**config.mk**
```make
export PLATFORM = asap7
export DESIGN_NAME = mem_arbiter_rv32
export DESIGN_NICKNAME = d
export VERILOG_FILES = /design/src/rtl/mem_arbiter_rv32.sv
export SDC_FILE = /design/constraint.sdc
export NUM_CORES = 1
export LEC_CHECK = 0
export ABC_AREA = 1
export BUFFER_PORTS_ARGS = -buffer_cell BUFx2_ASAP7_75t_R
export CAP_MARGIN = 20
export CORE_ASPECT_RATIO = 0.5
export CORE_MARGIN = 0.5
export CORE_UTILIZATION = 56
export CORNER = TC
export CTS_CLUSTER_DIAMETER = 15
export CTS_CLUSTER_SIZE = 28
export DETAILED_ROUTE_END_ITERATION = 12
export MAX_ROUTING_LAYER = M5
export PLACE_DENSITY = 0.95
export SETUP_SLACK_MARGIN = 2.0
export SKIP_CTS_REPAIR_TIMING = 1
export SYNTH_ARGS = -nofsm -noshare
export SYNTH_HDL_FRONTEND = slang
export SYNTH_SLANG_ARGS = --single-unit
```
**constraint.sdc**
```tcl
# times in ps, capacitances in fF
create_clock -name iCLK -period 490 [get_ports iCLK]
set_input_delay 24.5 -clock iCLK [delete_from_list [all_inputs] [get_ports iCLK]]
set_output_delay 24.5 -clock iCLK [all_outputs]
set_load 2 [all_outputs]
```
**src/rtl/mem_arbiter_rv32.sv**
```systemverilog
// Two-port (fetch/data) arbiter onto a single req/ack memory bus, data priority with fetch anti-starvation.
// Optional bus watchdog abort is compiled in when ARB_TIMEOUT_EN is defined.
module mem_arbiter_rv32 #(
    parameter int AW         = 32,
    parameter int DW         = 32,
    parameter int STARVE_LIM = 4,
    parameter int MAX_WAIT   = 15
) (
    input  logic          iCLK,
    input  logic          iRST,
    input  logic          iIREQ,
    input  logic [AW-1:0] iIADDR,
    output logic [DW-1:0] oIDATA,
    output logic          oIACK,
    output logic          oStallI,
    input  logic          iDREQ,
    input  logic          iDRW,
    input  logic [AW-1:0] iDADDR,
    input  logic [DW-1:0] iDWDATA,
    output logic [DW-1:0] oDDATA,
    output logic          oDACK,
    output logic          oStallD,
    output logic          oBusREQ,
    output logic          oBusRW,
    output logic [AW-1:0] oBusADDR,
    output logic [DW-1:0] oBusWDATA,
    input  logic [DW-1:0] iBusRDATA,
    input  logic          iBusACK,
    output logic          oBusERR
);

    typedef enum logic [1:0] {S_IDLE, S_BUS_I, S_BUS_D} state_t;

    localparam logic [3:0] STARVE_MAX = 4'(STARVE_LIM);

    state_t        state_q, state_d;
    logic [3:0]    starve_q, starve_d;
    logic          bus_req_q, bus_req_d;
    logic          bus_rw_q, bus_rw_d;
    logic [AW-1:0] bus_addr_q, bus_addr_d;
    logic [DW-1:0] bus_wdata_q, bus_wdata_d;
    logic          iack_q, iack_d;
    logic          dack_q, dack_d;
    logic [DW-1:0] idata_q, idata_d;
    logic [DW-1:0] ddata_q, ddata_d;
    logic          err_q, err_d;

    logic in_bus, starved, grant_i, grant_d, bus_done, bus_abort;

    assign in_bus   = (state_q != S_IDLE);
    assign starved  = (starve_q == STARVE_MAX);
    assign grant_d  = (state_q == S_IDLE) && iDREQ && !(iIREQ && starved);
    assign grant_i  = (state_q == S_IDLE) && iIREQ && !grant_d;
    assign bus_done = in_bus && iBusACK;

`ifdef ARB_TIMEOUT_EN
    localparam logic [7:0] WAIT_LAST = 8'(MAX_WAIT - 1);

    logic [7:0] wait_q, wait_d;

    // Counts bus cycles of the current transaction; an ACK in the final cycle still wins.
    assign wait_d    = in_bus ? wait_q + 8'd1 : 8'd0;
    assign bus_abort = in_bus && !iBusACK && (wait_q == WAIT_LAST);

    always_ff @(posedge iCLK or negedge iRST) begin
        if (!iRST) begin
            wait_q <= 8'd0;
        end else begin
            wait_q <= wait_d;
        end
    end
`else
    logic unused_cfg;
    assign unused_cfg = ^8'(MAX_WAIT);
    assign bus_abort  = 1'b0;
`endif

    always_ff @(posedge iCLK or negedge iRST) begin
        if (!iRST) begin
            state_q <= S_IDLE;
        end else begin
            state_q <= state_d;
        end
    end

    always_comb begin
        state_d = state_q;
        case (state_q)
            S_IDLE: begin
                if (grant_d) begin
                    state_d = S_BUS_D;
                end else if (grant_i) begin
                    state_d = S_BUS_I;
                end
            end
            S_BUS_I, S_BUS_D: begin
                if (bus_done || bus_abort) begin
                    state_d = S_IDLE;
                end
            end
            default: state_d = S_IDLE;
        endcase
    end

    always_comb begin
        bus_req_d   = bus_req_q;
        bus_rw_d    = bus_rw_q;
        bus_addr_d  = bus_addr_q;
        bus_wdata_d = bus_wdata_q;
        starve_d    = starve_q;
        idata_d     = idata_q;
        ddata_d     = ddata_q;
        iack_d      = 1'b0;
        dack_d      = 1'b0;
        err_d       = 1'b0;

        if (grant_d) begin
            bus_req_d   = 1'b1;
            bus_rw_d    = iDRW;
            bus_addr_d  = iDADDR;
            bus_wdata_d = iDWDATA;
            if (iIREQ && !starved) begin
                starve_d = starve_q + 4'd1;
            end
        end else if (grant_i) begin
            bus_req_d   = 1'b1;
            bus_rw_d    = 1'b1;
            bus_addr_d  = iIADDR;
            bus_wdata_d = '0;
            starve_d    = 4'd0;
        end

        if (bus_done) begin
            bus_req_d = 1'b0;
            if (state_q == S_BUS_I) begin
                iack_d  = 1'b1;
                idata_d = iBusRDATA;
            end else begin
                dack_d = 1'b1;
                if (bus_rw_q) begin
                    ddata_d = iBusRDATA;
                end
            end
        end else if (bus_abort) begin
            bus_req_d = 1'b0;
            err_d     = 1'b1;
            if (state_q == S_BUS_I) begin
                iack_d  = 1'b1;
                idata_d = '0;
            end else begin
                dack_d  = 1'b1;
                ddata_d = '0;
            end
        end
    end

    always_ff @(posedge iCLK or negedge iRST) begin
        if (!iRST) begin
            starve_q    <= 4'd0;
            bus_req_q   <= 1'b0;
            bus_rw_q    <= 1'b0;
            bus_addr_q  <= '0;
            bus_wdata_q <= '0;
            iack_q      <= 1'b0;
            dack_q      <= 1'b0;
            idata_q     <= '0;
            ddata_q     <= '0;
            err_q       <= 1'b0;
        end else begin
            starve_q    <= starve_d;
            bus_req_q   <= bus_req_d;
            bus_rw_q    <= bus_rw_d;
            bus_addr_q  <= bus_addr_d;
            bus_wdata_q <= bus_wdata_d;
            iack_q      <= iack_d;
            dack_q      <= dack_d;
            idata_q     <= idata_d;
            ddata_q     <= ddata_d;
            err_q       <= err_d;
        end
    end

    assign oIDATA    = idata_q;
    assign oIACK     = iack_q;
    assign oDDATA    = ddata_q;
    assign oDACK     = dack_q;
    assign oBusREQ   = bus_req_q;
    assign oBusRW    = bus_rw_q;
    assign oBusADDR  = bus_addr_q;
    assign oBusWDATA = bus_wdata_q;
    assign oBusERR   = err_q;
    // Stall tracks the raw request, released in the cycle the registered ACK is shown.
    assign oStallI   = iIREQ & ~iack_q;
    assign oStallD   = iDREQ & ~dack_q;

endmodule

```
==> out/qor.csv, run 1 <==
metric,value,unit
Die Width,19.7,um
antenna cells,0,
share of cells above drive strength 1,44.0,%
Max clock buf depth,2,
RSZ-0062 raised after global routing,false,
Final Util,84.8,%
pre-CTS setup slack,150,ps
Clock Latency Late Sink,81,ps
Die Y,10.3,um
Mapped Area,97.4,um^2
CP startpoint,starve_q[2]$_DFFE_PN0P_,
ranking of synthesized cells by area,"DFFASRHQNx1 54%, NOR2x1 9.3%, AO21x1 8.7%",
Max Clock Freq,2700,MHz
DR vias,8728,
Final GP Congestion,0.628,
Final Max Tran Viols,0,
clk sinks,138,
Fin. Hold Viols,109,
final setup violation count,0,
filler instances,593,
Mapped Cells,679,
DR WL M4,314,um
synth cell count leaders,"143 x INVx1, 138 x DFFASRHQNx1, 103 x NOR2x1, 97 x AO21x1",
post-placement cell count,1122,
hold_ws,-38.9,ps
wl on M2,766,um
initial DRC count,154,
largest net degree at the start of global routing,87,
Leakage,97.1,nW
Synth area leader,DFFASRHQNx1,
Setup crit end kind,flip-flop,
TritonCTS Buffers,17,
CTS tree,built,
Pwr Density,14100,nW/um^2
Tightest Pin Transition,254,ps
Worst Path Arrival,433,ps
dpl hpwl,1510,um
global routing usage on M3,25.9,%
Setup WS post-layout,120,ps
maximum VDD drop,0.00501,V
1st-pass router iterations,6,
synth unique cells,24,
Syn Area/Cell,0.143,um^2
Total GRT Usage,16.0,%
final period demand of the worst path,370,ps
M3 Wirelength,1420,um
std cell rows,34,
GR Util M2,25.0,%
WL final,2680,um
first-pass GRT wire length,3280,um
CP startpoint kind,flip-flop,
"Max FO, Critical Path",17,
Wirelength per Cell,1.93,um
via-per-instance ratio,6.29,
number of I/O pins,269,
global-route layer with the greatest usage,M3,
Worst EP required,553,ps
Worst slew margin,20.5,%
total global routing overflow,0,
clk_skew,4.48,ps
synth warn,1,
failing checks,hold timing,
final worst-path cycle share,75.5,%
PortBufs,267,
type of the worst setup path,reg2reg,
clock root buffer,BUFx4,
"Seq/Total Area, Yosys",53.7,%
reg2reg start,starve_q[2]$_DFFE_PN0P_,
Hold/Removal Path Class,in2async,
"Net count, final",1441,
status,"complete, but fails checks",
DRT antenna net count,0,
top-count cell post-synth,INVx1,
H-tree depth,4,
ys flop type,DFFASRHQNx1,
total negative setup slack,0,ps
vias in the first global route,7222,
M4 usage,4.12,%
Max Cap Viol,0,
die area,203,um^2
total power,2.03,mW
top cell type's share of synthesized area,53.7,%
Synth-to-Final Area Change,48.5,%
post-synthesis async set-or-reset flop share,100,%
Starting Density,57.1,%
core area,171,um^2
DRC Markers,0,
final non-filler cell total,1387,
Yosys reg bits,138,
"Reg clk slew, reported paths",17,ps
## sequential cells by signal, summed over array words and instances (netlist names)
| register | count |
|---|---|
| oIDATA | 32 |
| oIACK | 1 |
| starve_q | 4 |
| oDDATA | 32 |
| oBusRW | 1 |
| state_q | 2 |
| oBusREQ | 1 |
| oBusADDR | 32 |
| oDACK | 1 |
| oBusWDATA | 32 |
## critical path: stages, from the launching register on
cell         delay [ps]
DFFASRHQNx1          67
INVx1                36
NAND3x1              18
OAI21x1             106
BUFx6f               63
NAND3x1              18
NAND2x1              15
BUFx2                19
## worst paths after layout
check / endpoint / slack (ps) / cells past startpoint
max reg2reg: oBusADDR[28]$_DFFE_PN0P_ / 120 / 7
min in group iCLK: oBusADDR[10]$_DFFE_PN0P_ / -37 / 3
min: oIDATA[19]$_DFFE_PN0P_ / -39 / 1
max in group asynchronous: oBusWDATA[6]$_DFFE_PN0P_ / 388 / 2
max: oBusADDR[28]$_DFFE_PN0P_ / 120 / 7
min reg2reg: oBusRW$_DFFE_PN0P_ / 62 / 1
## cell type report
type / count / area (um^2) / area share, %
Clock buffer: 20 / 3.92 / 2.71
Sequential cell: 138 / 52.3 / 36.2
Clock inverter: 11 / 1.27 / 0.877
Timing Repair Buffer: 509 / 37.5 / 25.9
Inverter: 144 / 6.31 / 4.36
Tie cell: 139 / 6.08 / 4.20
Multi-Input combinational cell: 358 / 35.3 / 24.4
Tap cell: 68 / 1.98 / 1.37
## power by group
group          internal (mW)  total [mW]  switching, mW
sequential             0.547       0.661          0.114
clock                  0.177       0.324          0.147
combinational          0.504        1.05          0.546
## through the flow
step	hold WS (ps)	instance area [um^2]
2_1_floorplan	3.34	103
3_3_place_gp	42.7	122
3_5_place_dp	44.4	122
4_1_cts	-45.3	128
5_1_grt	-39.7	145
6_report	-38.9	145
## cells by family (layout without fill, tap and decap cells)
logic type               after synthesis  after routing  synth area share (%)
AND/OR/NAND/NOR                      215            215                  21.9
buffers and inverters                181            684                  9.96
AO/OA/AOI/OAI                        142            142                  14.2
flip-flops                           138            138                  53.7
other                                  2            139                0.0898
adder cells (fa/ha/maj)                1              1                 0.135
## cell usage in the layout (no fill, tap or decap)
master | synthesis | routed
AND2x2 | 36 | 36
AND3x1 | 1 | 1
AO21x1 | 97 | 97
AOI21x1 | 37 | 37
AOI22x1 | 2 | 2
BUFx10 | 0 | 18
BUFx2 | 18 | 500
BUFx3 | 11 | 5
BUFx4 | 0 | 2
BUFx6f | 6 | 2
BUFx8 | 0 | 2
CKINVDCx5p33 | 0 | 1
DFFASRHQNx1 | 138 | 138
INVx1 | 143 | 143
INVx2 | 1 | 1
INVx3 | 0 | 2
INVx4 | 0 | 3
INVx5 | 0 | 3
INVx6 | 0 | 2
MAJx2 | 1 | 1
NAND2x1 | 37 | 37
NAND2x2 | 1 | 1
NAND3x1 | 34 | 34
NOR2x1 | 103 | 103
OAI21x1 | 5 | 5
OAI22x1 | 1 | 1
OR2x2 | 1 | 1
OR3x1 | 2 | 2
TIEHIx1 | 1 | 138
TIELOx1 | 1 | 1
## routing by layer
metal	share of wire, %	vias to the layer above
M1	-	3164
M2	29	4468
M3	53	868
M4	12	228
M5	6.6	0
M6	0	0
M7	0	-
Note: power is estimated with default switching activity, not from simulation.
==> inputs of run 2 (changes only) <==
CORE_UTILIZATION = 52   (was 56)
PLACE_DENSITY = 0.94   (was 0.95)
clock period = 355 ps   (was 490 ps; I/O delays follow)
==> out/qor.csv, run 2 (synthesis gave the netlist of run 1 again) <==
metric,value,unit,change
Pint,1.69,mW,+38%
Worst slew margin,48.0,%,+27 points
DRC Markers,0,,unchanged
Fin. Hold Viols,123,,+13%
Max clock buf depth,2,,unchanged
final setup violation count,0,,unchanged
vias in the first global route,7245,,+0.32%
"Reg clk slew, reported paths",16,ps,about the same
P_sw,1.11,mW,+38%
type of the worst setup path,reg2reg,,
clk_skew,4.96,ps,+0.478 ps
H-tree depth,4,,unchanged
Clock Power Share,16.1,%,+0.2 points
"most common cell after layout, fill and taps aside",BUFx2,,
R2R depth,7,,unchanged
switching share of power,39.7,%,about the same
Comb pwr share,51.3,%,-0.3 points
Worst R2R Setup Slack,15,ps,-105 ps
DR vias,8667,,-0.70%
final non-filler cell total,1392,,+0.36%
post-placement cell count,1127,,+0.45%
Die Width,20.4,um,+3.6%
Die Y,10.7,um,+3.4%
"Design Area, Final",146,um^2,+0.64%
M3 Wirelength,1410,um,-0.99%
hold_ws,-53.3,ps,-14.4 ps
antenna cells,0,,unchanged
Hold/Removal Path Class,in2async,,
Max Cap Viol,0,,unchanged
wl on M2,753,um,-1.7%
Starting Density,53.5,%,-3.7 points
Pwr Density,19300,nW/um^2,+37%
CP startpoint kind,flip-flop,,
Final GP Congestion,0.627,,-0.27%
status,"complete, but fails checks",,
DR WL M4,269,um,-14%
PortBufs,267,,unchanged
largest net degree at the start of global routing,65,,-25%
Setup crit end kind,flip-flop,,
Tightest Pin Transition,167,ps,-87.9 ps
via-per-instance ratio,6.23,,-1.1%
number of I/O pins,269,,unchanged
Leakage,97.9,nW,+0.89%
final period demand of the worst path,340,ps,-30.2 ps
total global routing overflow,0,,unchanged
Post-DP Area,123,um^2,+0.40%
1st-pass router iterations,2,,-4
"Net count, final",1443,,+0.14%
clock root buffer,BUFx4,,
filler instances,686,,+16%
die area,217,um^2,+7.1%
WL final,2600,um,-3.1%
CTS tree,built,,
Seq pwr share,32.6,%,about the same
first-pass GRT wire length,3250,um,-0.79%
Max Clock Freq,2940,MHz,+8.9%
Synth-to-Final Area Change,49.5,%,
"Max FO, Critical Path",58,,+41
failing checks,hold timing,,
share of cells above drive strength 1,44.1,%,+0.13 points
clk sinks,138,,unchanged
initial DRC count,191,,+24%
RSZ-0062 raised after global routing,false,,
Setup WS post-layout,15.4,ps,-105 ps
Wirelength per Cell,1.86,um,-3.5%
Worst Path Arrival,402,ps,-31 ps
Worst EP required,417,ps,-136 ps
final worst-path cycle share,95.7,%,+20 points
dpl hpwl,1530,um,+1.3%
total negative setup slack,0,ps,unchanged
core area,182,um^2,+6.8%
pre-CTS setup slack,64.4,ps,-85.6 ps
Clock Latency Late Sink,83,ps,about the same
Final Max Tran Viols,0,,unchanged
most frequent cells in the layout,"499 x BUFx2, 143 x INVx1, 138 x DFFASRHQNx1, 138 x TIEHIx1, 103 x NOR2x1",,
TritonCTS Buffers,17,,unchanged
Reg2Reg Capture Point,oBusADDR[16]$_DFFE_PN0P_,,
Total GRT Usage,15.1,%,-0.93 points
maximum VDD drop,0.00720,V,+44%
DRT antenna net count,0,,unchanged
reg2reg start,state_q[1]$_DFFE_PN0P_,,
std cell rows,35,,+2.9%
run 2: cell types whose count changed in the layout (fill, tap and decap cells not counted):
| cell | change |
|---|---|
| BUFx8 | -1 |
| CKINVDCx6p67 | +1 |
| BUFx2 | -1 |
| INVx4 | -1 |
| INVx5 | +1 |
| CKINVDCx5p33 | +1 |
| BUFx6f | +3 |
run 2: power groups by stage:
| stage | clock (mW) | sequential, mW | combinational (mW) |
|---|---|---|---|
| after floorplan | 0 | 0.885 | 0.924 |
| after global placement | 0 | 0.909 | 1.20 |
| after detailed placement | 0 | 0.913 | 1.22 |
| after CTS | 0.454 | 0.905 | 1.22 |
| after global routing | 0.469 | 0.923 | 1.50 |
| final | 0.452 | 0.914 | 1.44 |
run 2: area by class of cell:
cell class,count,area (um^2),area share [%]
Inverter,144,6.31,4.34
Clock inverter,13,1.95,1.34
Timing Repair Buffer,511,37.8,26.0
Clock buffer,19,3.75,2.57
Sequential cell,138,52.3,35.9
Tie cell,139,6.08,4.18
Multi-Input combinational cell,358,35.3,24.2
Tap cell,70,2.04,1.40
run 2: stage by stage:
step / util, % / power (mW) / hold slack [ps]
final: 79.9 / 2.81 / -53.3
after global routing: 79.9 / 2.89 / -46.7
after CTS: 70.6 / 2.58 / -53.2
after detailed placement: 67.5 / 2.13 / 35.8
after global placement: 67.5 / 2.10 / 35.9
after floorplan: - / 1.81 / -3.41
run 2: worst max-delay path, cell delays in order, from the launching register on:
cell and delay, ps:
DFFASRHQNx1 91, NAND2x2 38, AOI21x1 23, BUFx10 37, NOR2x1 32, AOI21x1 14
BUFx2 24, NAND2x1 11
run 2: worst max-delay path by stage:
stage | start | endpoint | slack, ps | depth (start not counted)
6_report | state_q[1]$_DFFE_PN0P_ | oBusADDR[16]$_DFFE_PN0P_ | 15 | 7
5_1_grt | state_q[1]$_DFFE_PN0P_ | oBusADDR[30]$_DFFE_PN0P_ | 25 | 8
4_1_cts | state_q[1]$_DFFE_PN0P_ | oBusADDR[17]$_DFFE_PN0P_ | 65 | 6
3_5_place_dp | state_q[1]$_DFFE_PN0P_ | oBusADDR[17]$_DFFE_PN0P_ | 64 | 6
3_3_place_gp | state_q[1]$_DFFE_PN0P_ | oBusADDR[15]$_DFFE_PN0P_ | 73 | 6
2_1_floorplan | starve_q[0]$_DFFE_PN0P_ | oBusWDATA[10]$_DFFE_PN0P_ | 108 | 6
run 2: layer usage:
metal	vias to the layer above	track usage, %	share of wire (%)
M7	-	-	0
M6	0	-	0
M5	0	5.60	6.3
M4	222	3.34	10
M3	787	24.4	54
M2	4489	23.9	29
M1	3169	-	-
==> inputs of run 3 (changes only) <==
CORE_ASPECT_RATIO = 0.6   (was 0.5)
CTS_CLUSTER_DIAMETER = 25   (was 15)
PLACE_DENSITY = 0.83   (was 0.94)
==> out/qor.csv, run 3 (synthesis gave the netlist of run 1 again) <==
metric,value,unit,change
"most common cell after layout, fill and taps aside",BUFx2,,
largest net degree at the start of global routing,65,,unchanged
RSZ-0062 raised after global routing,false,,
filler instances,783,,+14%
Wirelength per Cell,1.75,um,-6.2%
"Reg clk slew, reported paths",17,ps,about the same
PortBufs,267,,unchanged
initial DRC count,253,,+32%
via-per-instance ratio,6.07,,-2.4%
Starting Density,52.5,%,-0.92 points
Total GRT Usage,15.3,%,+0.18 points
clock root buffer,BUFx4,,
Clock Latency Late Sink,82,ps,about the same
core area,185,um^2,+1.8%
WP buf/inv,2,,unchanged
Die Y,11.6,um,+8.7%
Hold/Removal Path Class,in2reg,,
number of I/O pins,269,,unchanged
maximum VDD drop,0.00653,V,-9.3%
Final Max Tran Viols,0,,unchanged
final setup violation count,0,,unchanged
cell mode on critical path,AOI21x1,,
first-pass GRT wire length,3240,um,-0.34%
hold_ws,-44.3,ps,+8.96 ps
share of cells above drive strength 1,44.1,%,about the same
"Net count, final",1444,,+0.069%
TritonCTS Buffers,17,,unchanged
Synth-to-Final Area Change,50.7,%,
clk_skew,4.79,ps,-0.167 ps
final period demand of the worst path,346,ps,+6.32 ps
Leakage,98.5,nW,+0.61%
final worst-path cycle share,97.4,%,+1.8 points
"Max FO, Critical Path",55,,-5.2%
status,"complete, but fails checks",,
Tightest Pin Transition,199,ps,+32.8 ps
Setup crit end kind,flip-flop,,
Worst Path Arrival,409,ps,+7 ps
total negative setup slack,0,ps,unchanged
DR vias,8511,,-1.8%
worst-path cell chain,NAND2x2 -> AOI21x1 -> BUFx24 -> NOR2x1 -> AOI21x1 -> BUFx2 -> NAND2x1,,
std cell rows,39,,+11%
DRT antenna net count,0,,unchanged
Max clock buf depth,2,,unchanged
failing checks,hold timing,,
die area,217,um^2,-0.35%
Worst slew margin,37.7,%,-10 points
1st-pass router iterations,4,,+2
pre-CTS setup slack,62.3,ps,-2.06 ps
Max Clock Freq,2890,MHz,-1.8%
Pwr Density,19100,nW/um^2,-1.0%
Worst EP required,418,ps,about the same
WL final,2450,um,-5.6%
dpl hpwl,1500,um,-1.7%
max incr delay on CP,91,ps,about the same
CTS tree,built,,
antenna cells,0,,unchanged
type of the worst setup path,reg2reg,,
Final GP Congestion,0.606,,-3.3%
most frequent cells in the layout,"501 x BUFx2, 143 x INVx1, 138 x DFFASRHQNx1, 138 x TIEHIx1, 103 x NOR2x1",,
Top delay family on crit path,flip-flops,,
DRC Markers,0,,unchanged
Fin. Hold Viols,68,,-45%
CP startpoint kind,flip-flop,,
Setup WS post-layout,9.07,ps,-6.32 ps
vias in the first global route,6944,,-4.2%
Die Width,18.7,um,-8.3%
Max Cap Viol,0,,unchanged
H-tree depth,4,,unchanged
clk sinks,138,,unchanged
total global routing overflow,0,,unchanged
slowest CP cell,DFFASRHQNx1,,
==> run 3: report_power, final <==
| part | switching, mW | internal (mW) | leakage, nW | total [mW] |
|---|---|---|---|---|
| logic | 0.731 | 0.705 | 67.9 | 1.44 |
| clock network | 0.222 | 0.235 | 7.30 | 0.457 |
| registers | 0.156 | 0.755 | 23.4 | 0.910 |
| total | 1.11 | 1.69 | 98.5 | 2.80 |
==> run 3: through the flow <==
| step | cells | utilization, % | hold slack, ps | power, mW | cell area, um^2 |
|---|---|---|---|---|---|
| after floorplan | 816 | - | -3.41 | 1.81 | 103 |
| after global placement | 1134 | 66.5 | 36.1 | 2.12 | 123 |
| after detailed placement | 1134 | 66.5 | 36.8 | 2.14 | 123 |
| after CTS | 1166 | 70.0 | -53.9 | 2.59 | 130 |
| after global routing | 1401 | 79.2 | -49.5 | 2.89 | 147 |
| final | 1401 | 79.2 | -44.3 | 2.80 | 147 |
==> run 3: cell type report <==
class,count,area (um^2),share of cell area [%]
multi-input cells,358,35.3,24.0
clock inverters,14,2.77,1.89
repair buffers,512,38.2,26.0
well taps,78,2.27,1.55
clock buffers,18,3.57,2.43
flip-flops and latches,138,52.3,35.6
inverters,144,6.31,4.30
tie cells,139,6.08,4.14
==> run 3: final timing paths <==
check | startpoint | end | slack, ps | depth (start not counted)
setup / recovery | state_q[1]$_DFFE_PN0P_ | oBusADDR[0]$_DFFE_PN0P_ | 9 | 7
hold / removal | iDADDR[10] | oBusADDR[10]$_DFFE_PN0P_ | -44 | 3
setup reg to reg | state_q[1]$_DFFE_PN0P_ | oBusADDR[0]$_DFFE_PN0P_ | 9 | 7
hold reg to reg | oBusRW$_DFFE_PN0P_ | oBusRW$_DFFE_PN0P_ | 58 | 1
max in group asynchronous | iRST | oIDATA[8]$_DFFE_PN0P_ | 258 | 5
min in group asynchronous | iRST | oBusADDR[23]$_DFFE_PN0P_ | 7 | 5
==> run 3: per-layer routing <==
layer | routed length [um] | GRT usage [%]
M5 | 89 | 3.48
M2 | 810 | 30.2
M4 | 358 | 4.74
M6 | 0 | -
M3 | 1190 | 20.4
M7 | 0 | -
==> run 3: tightest hold or removal path: stages <==
cell and delay [ps]:
BUFx2 16, AOI21x1 11, NAND2x1 9
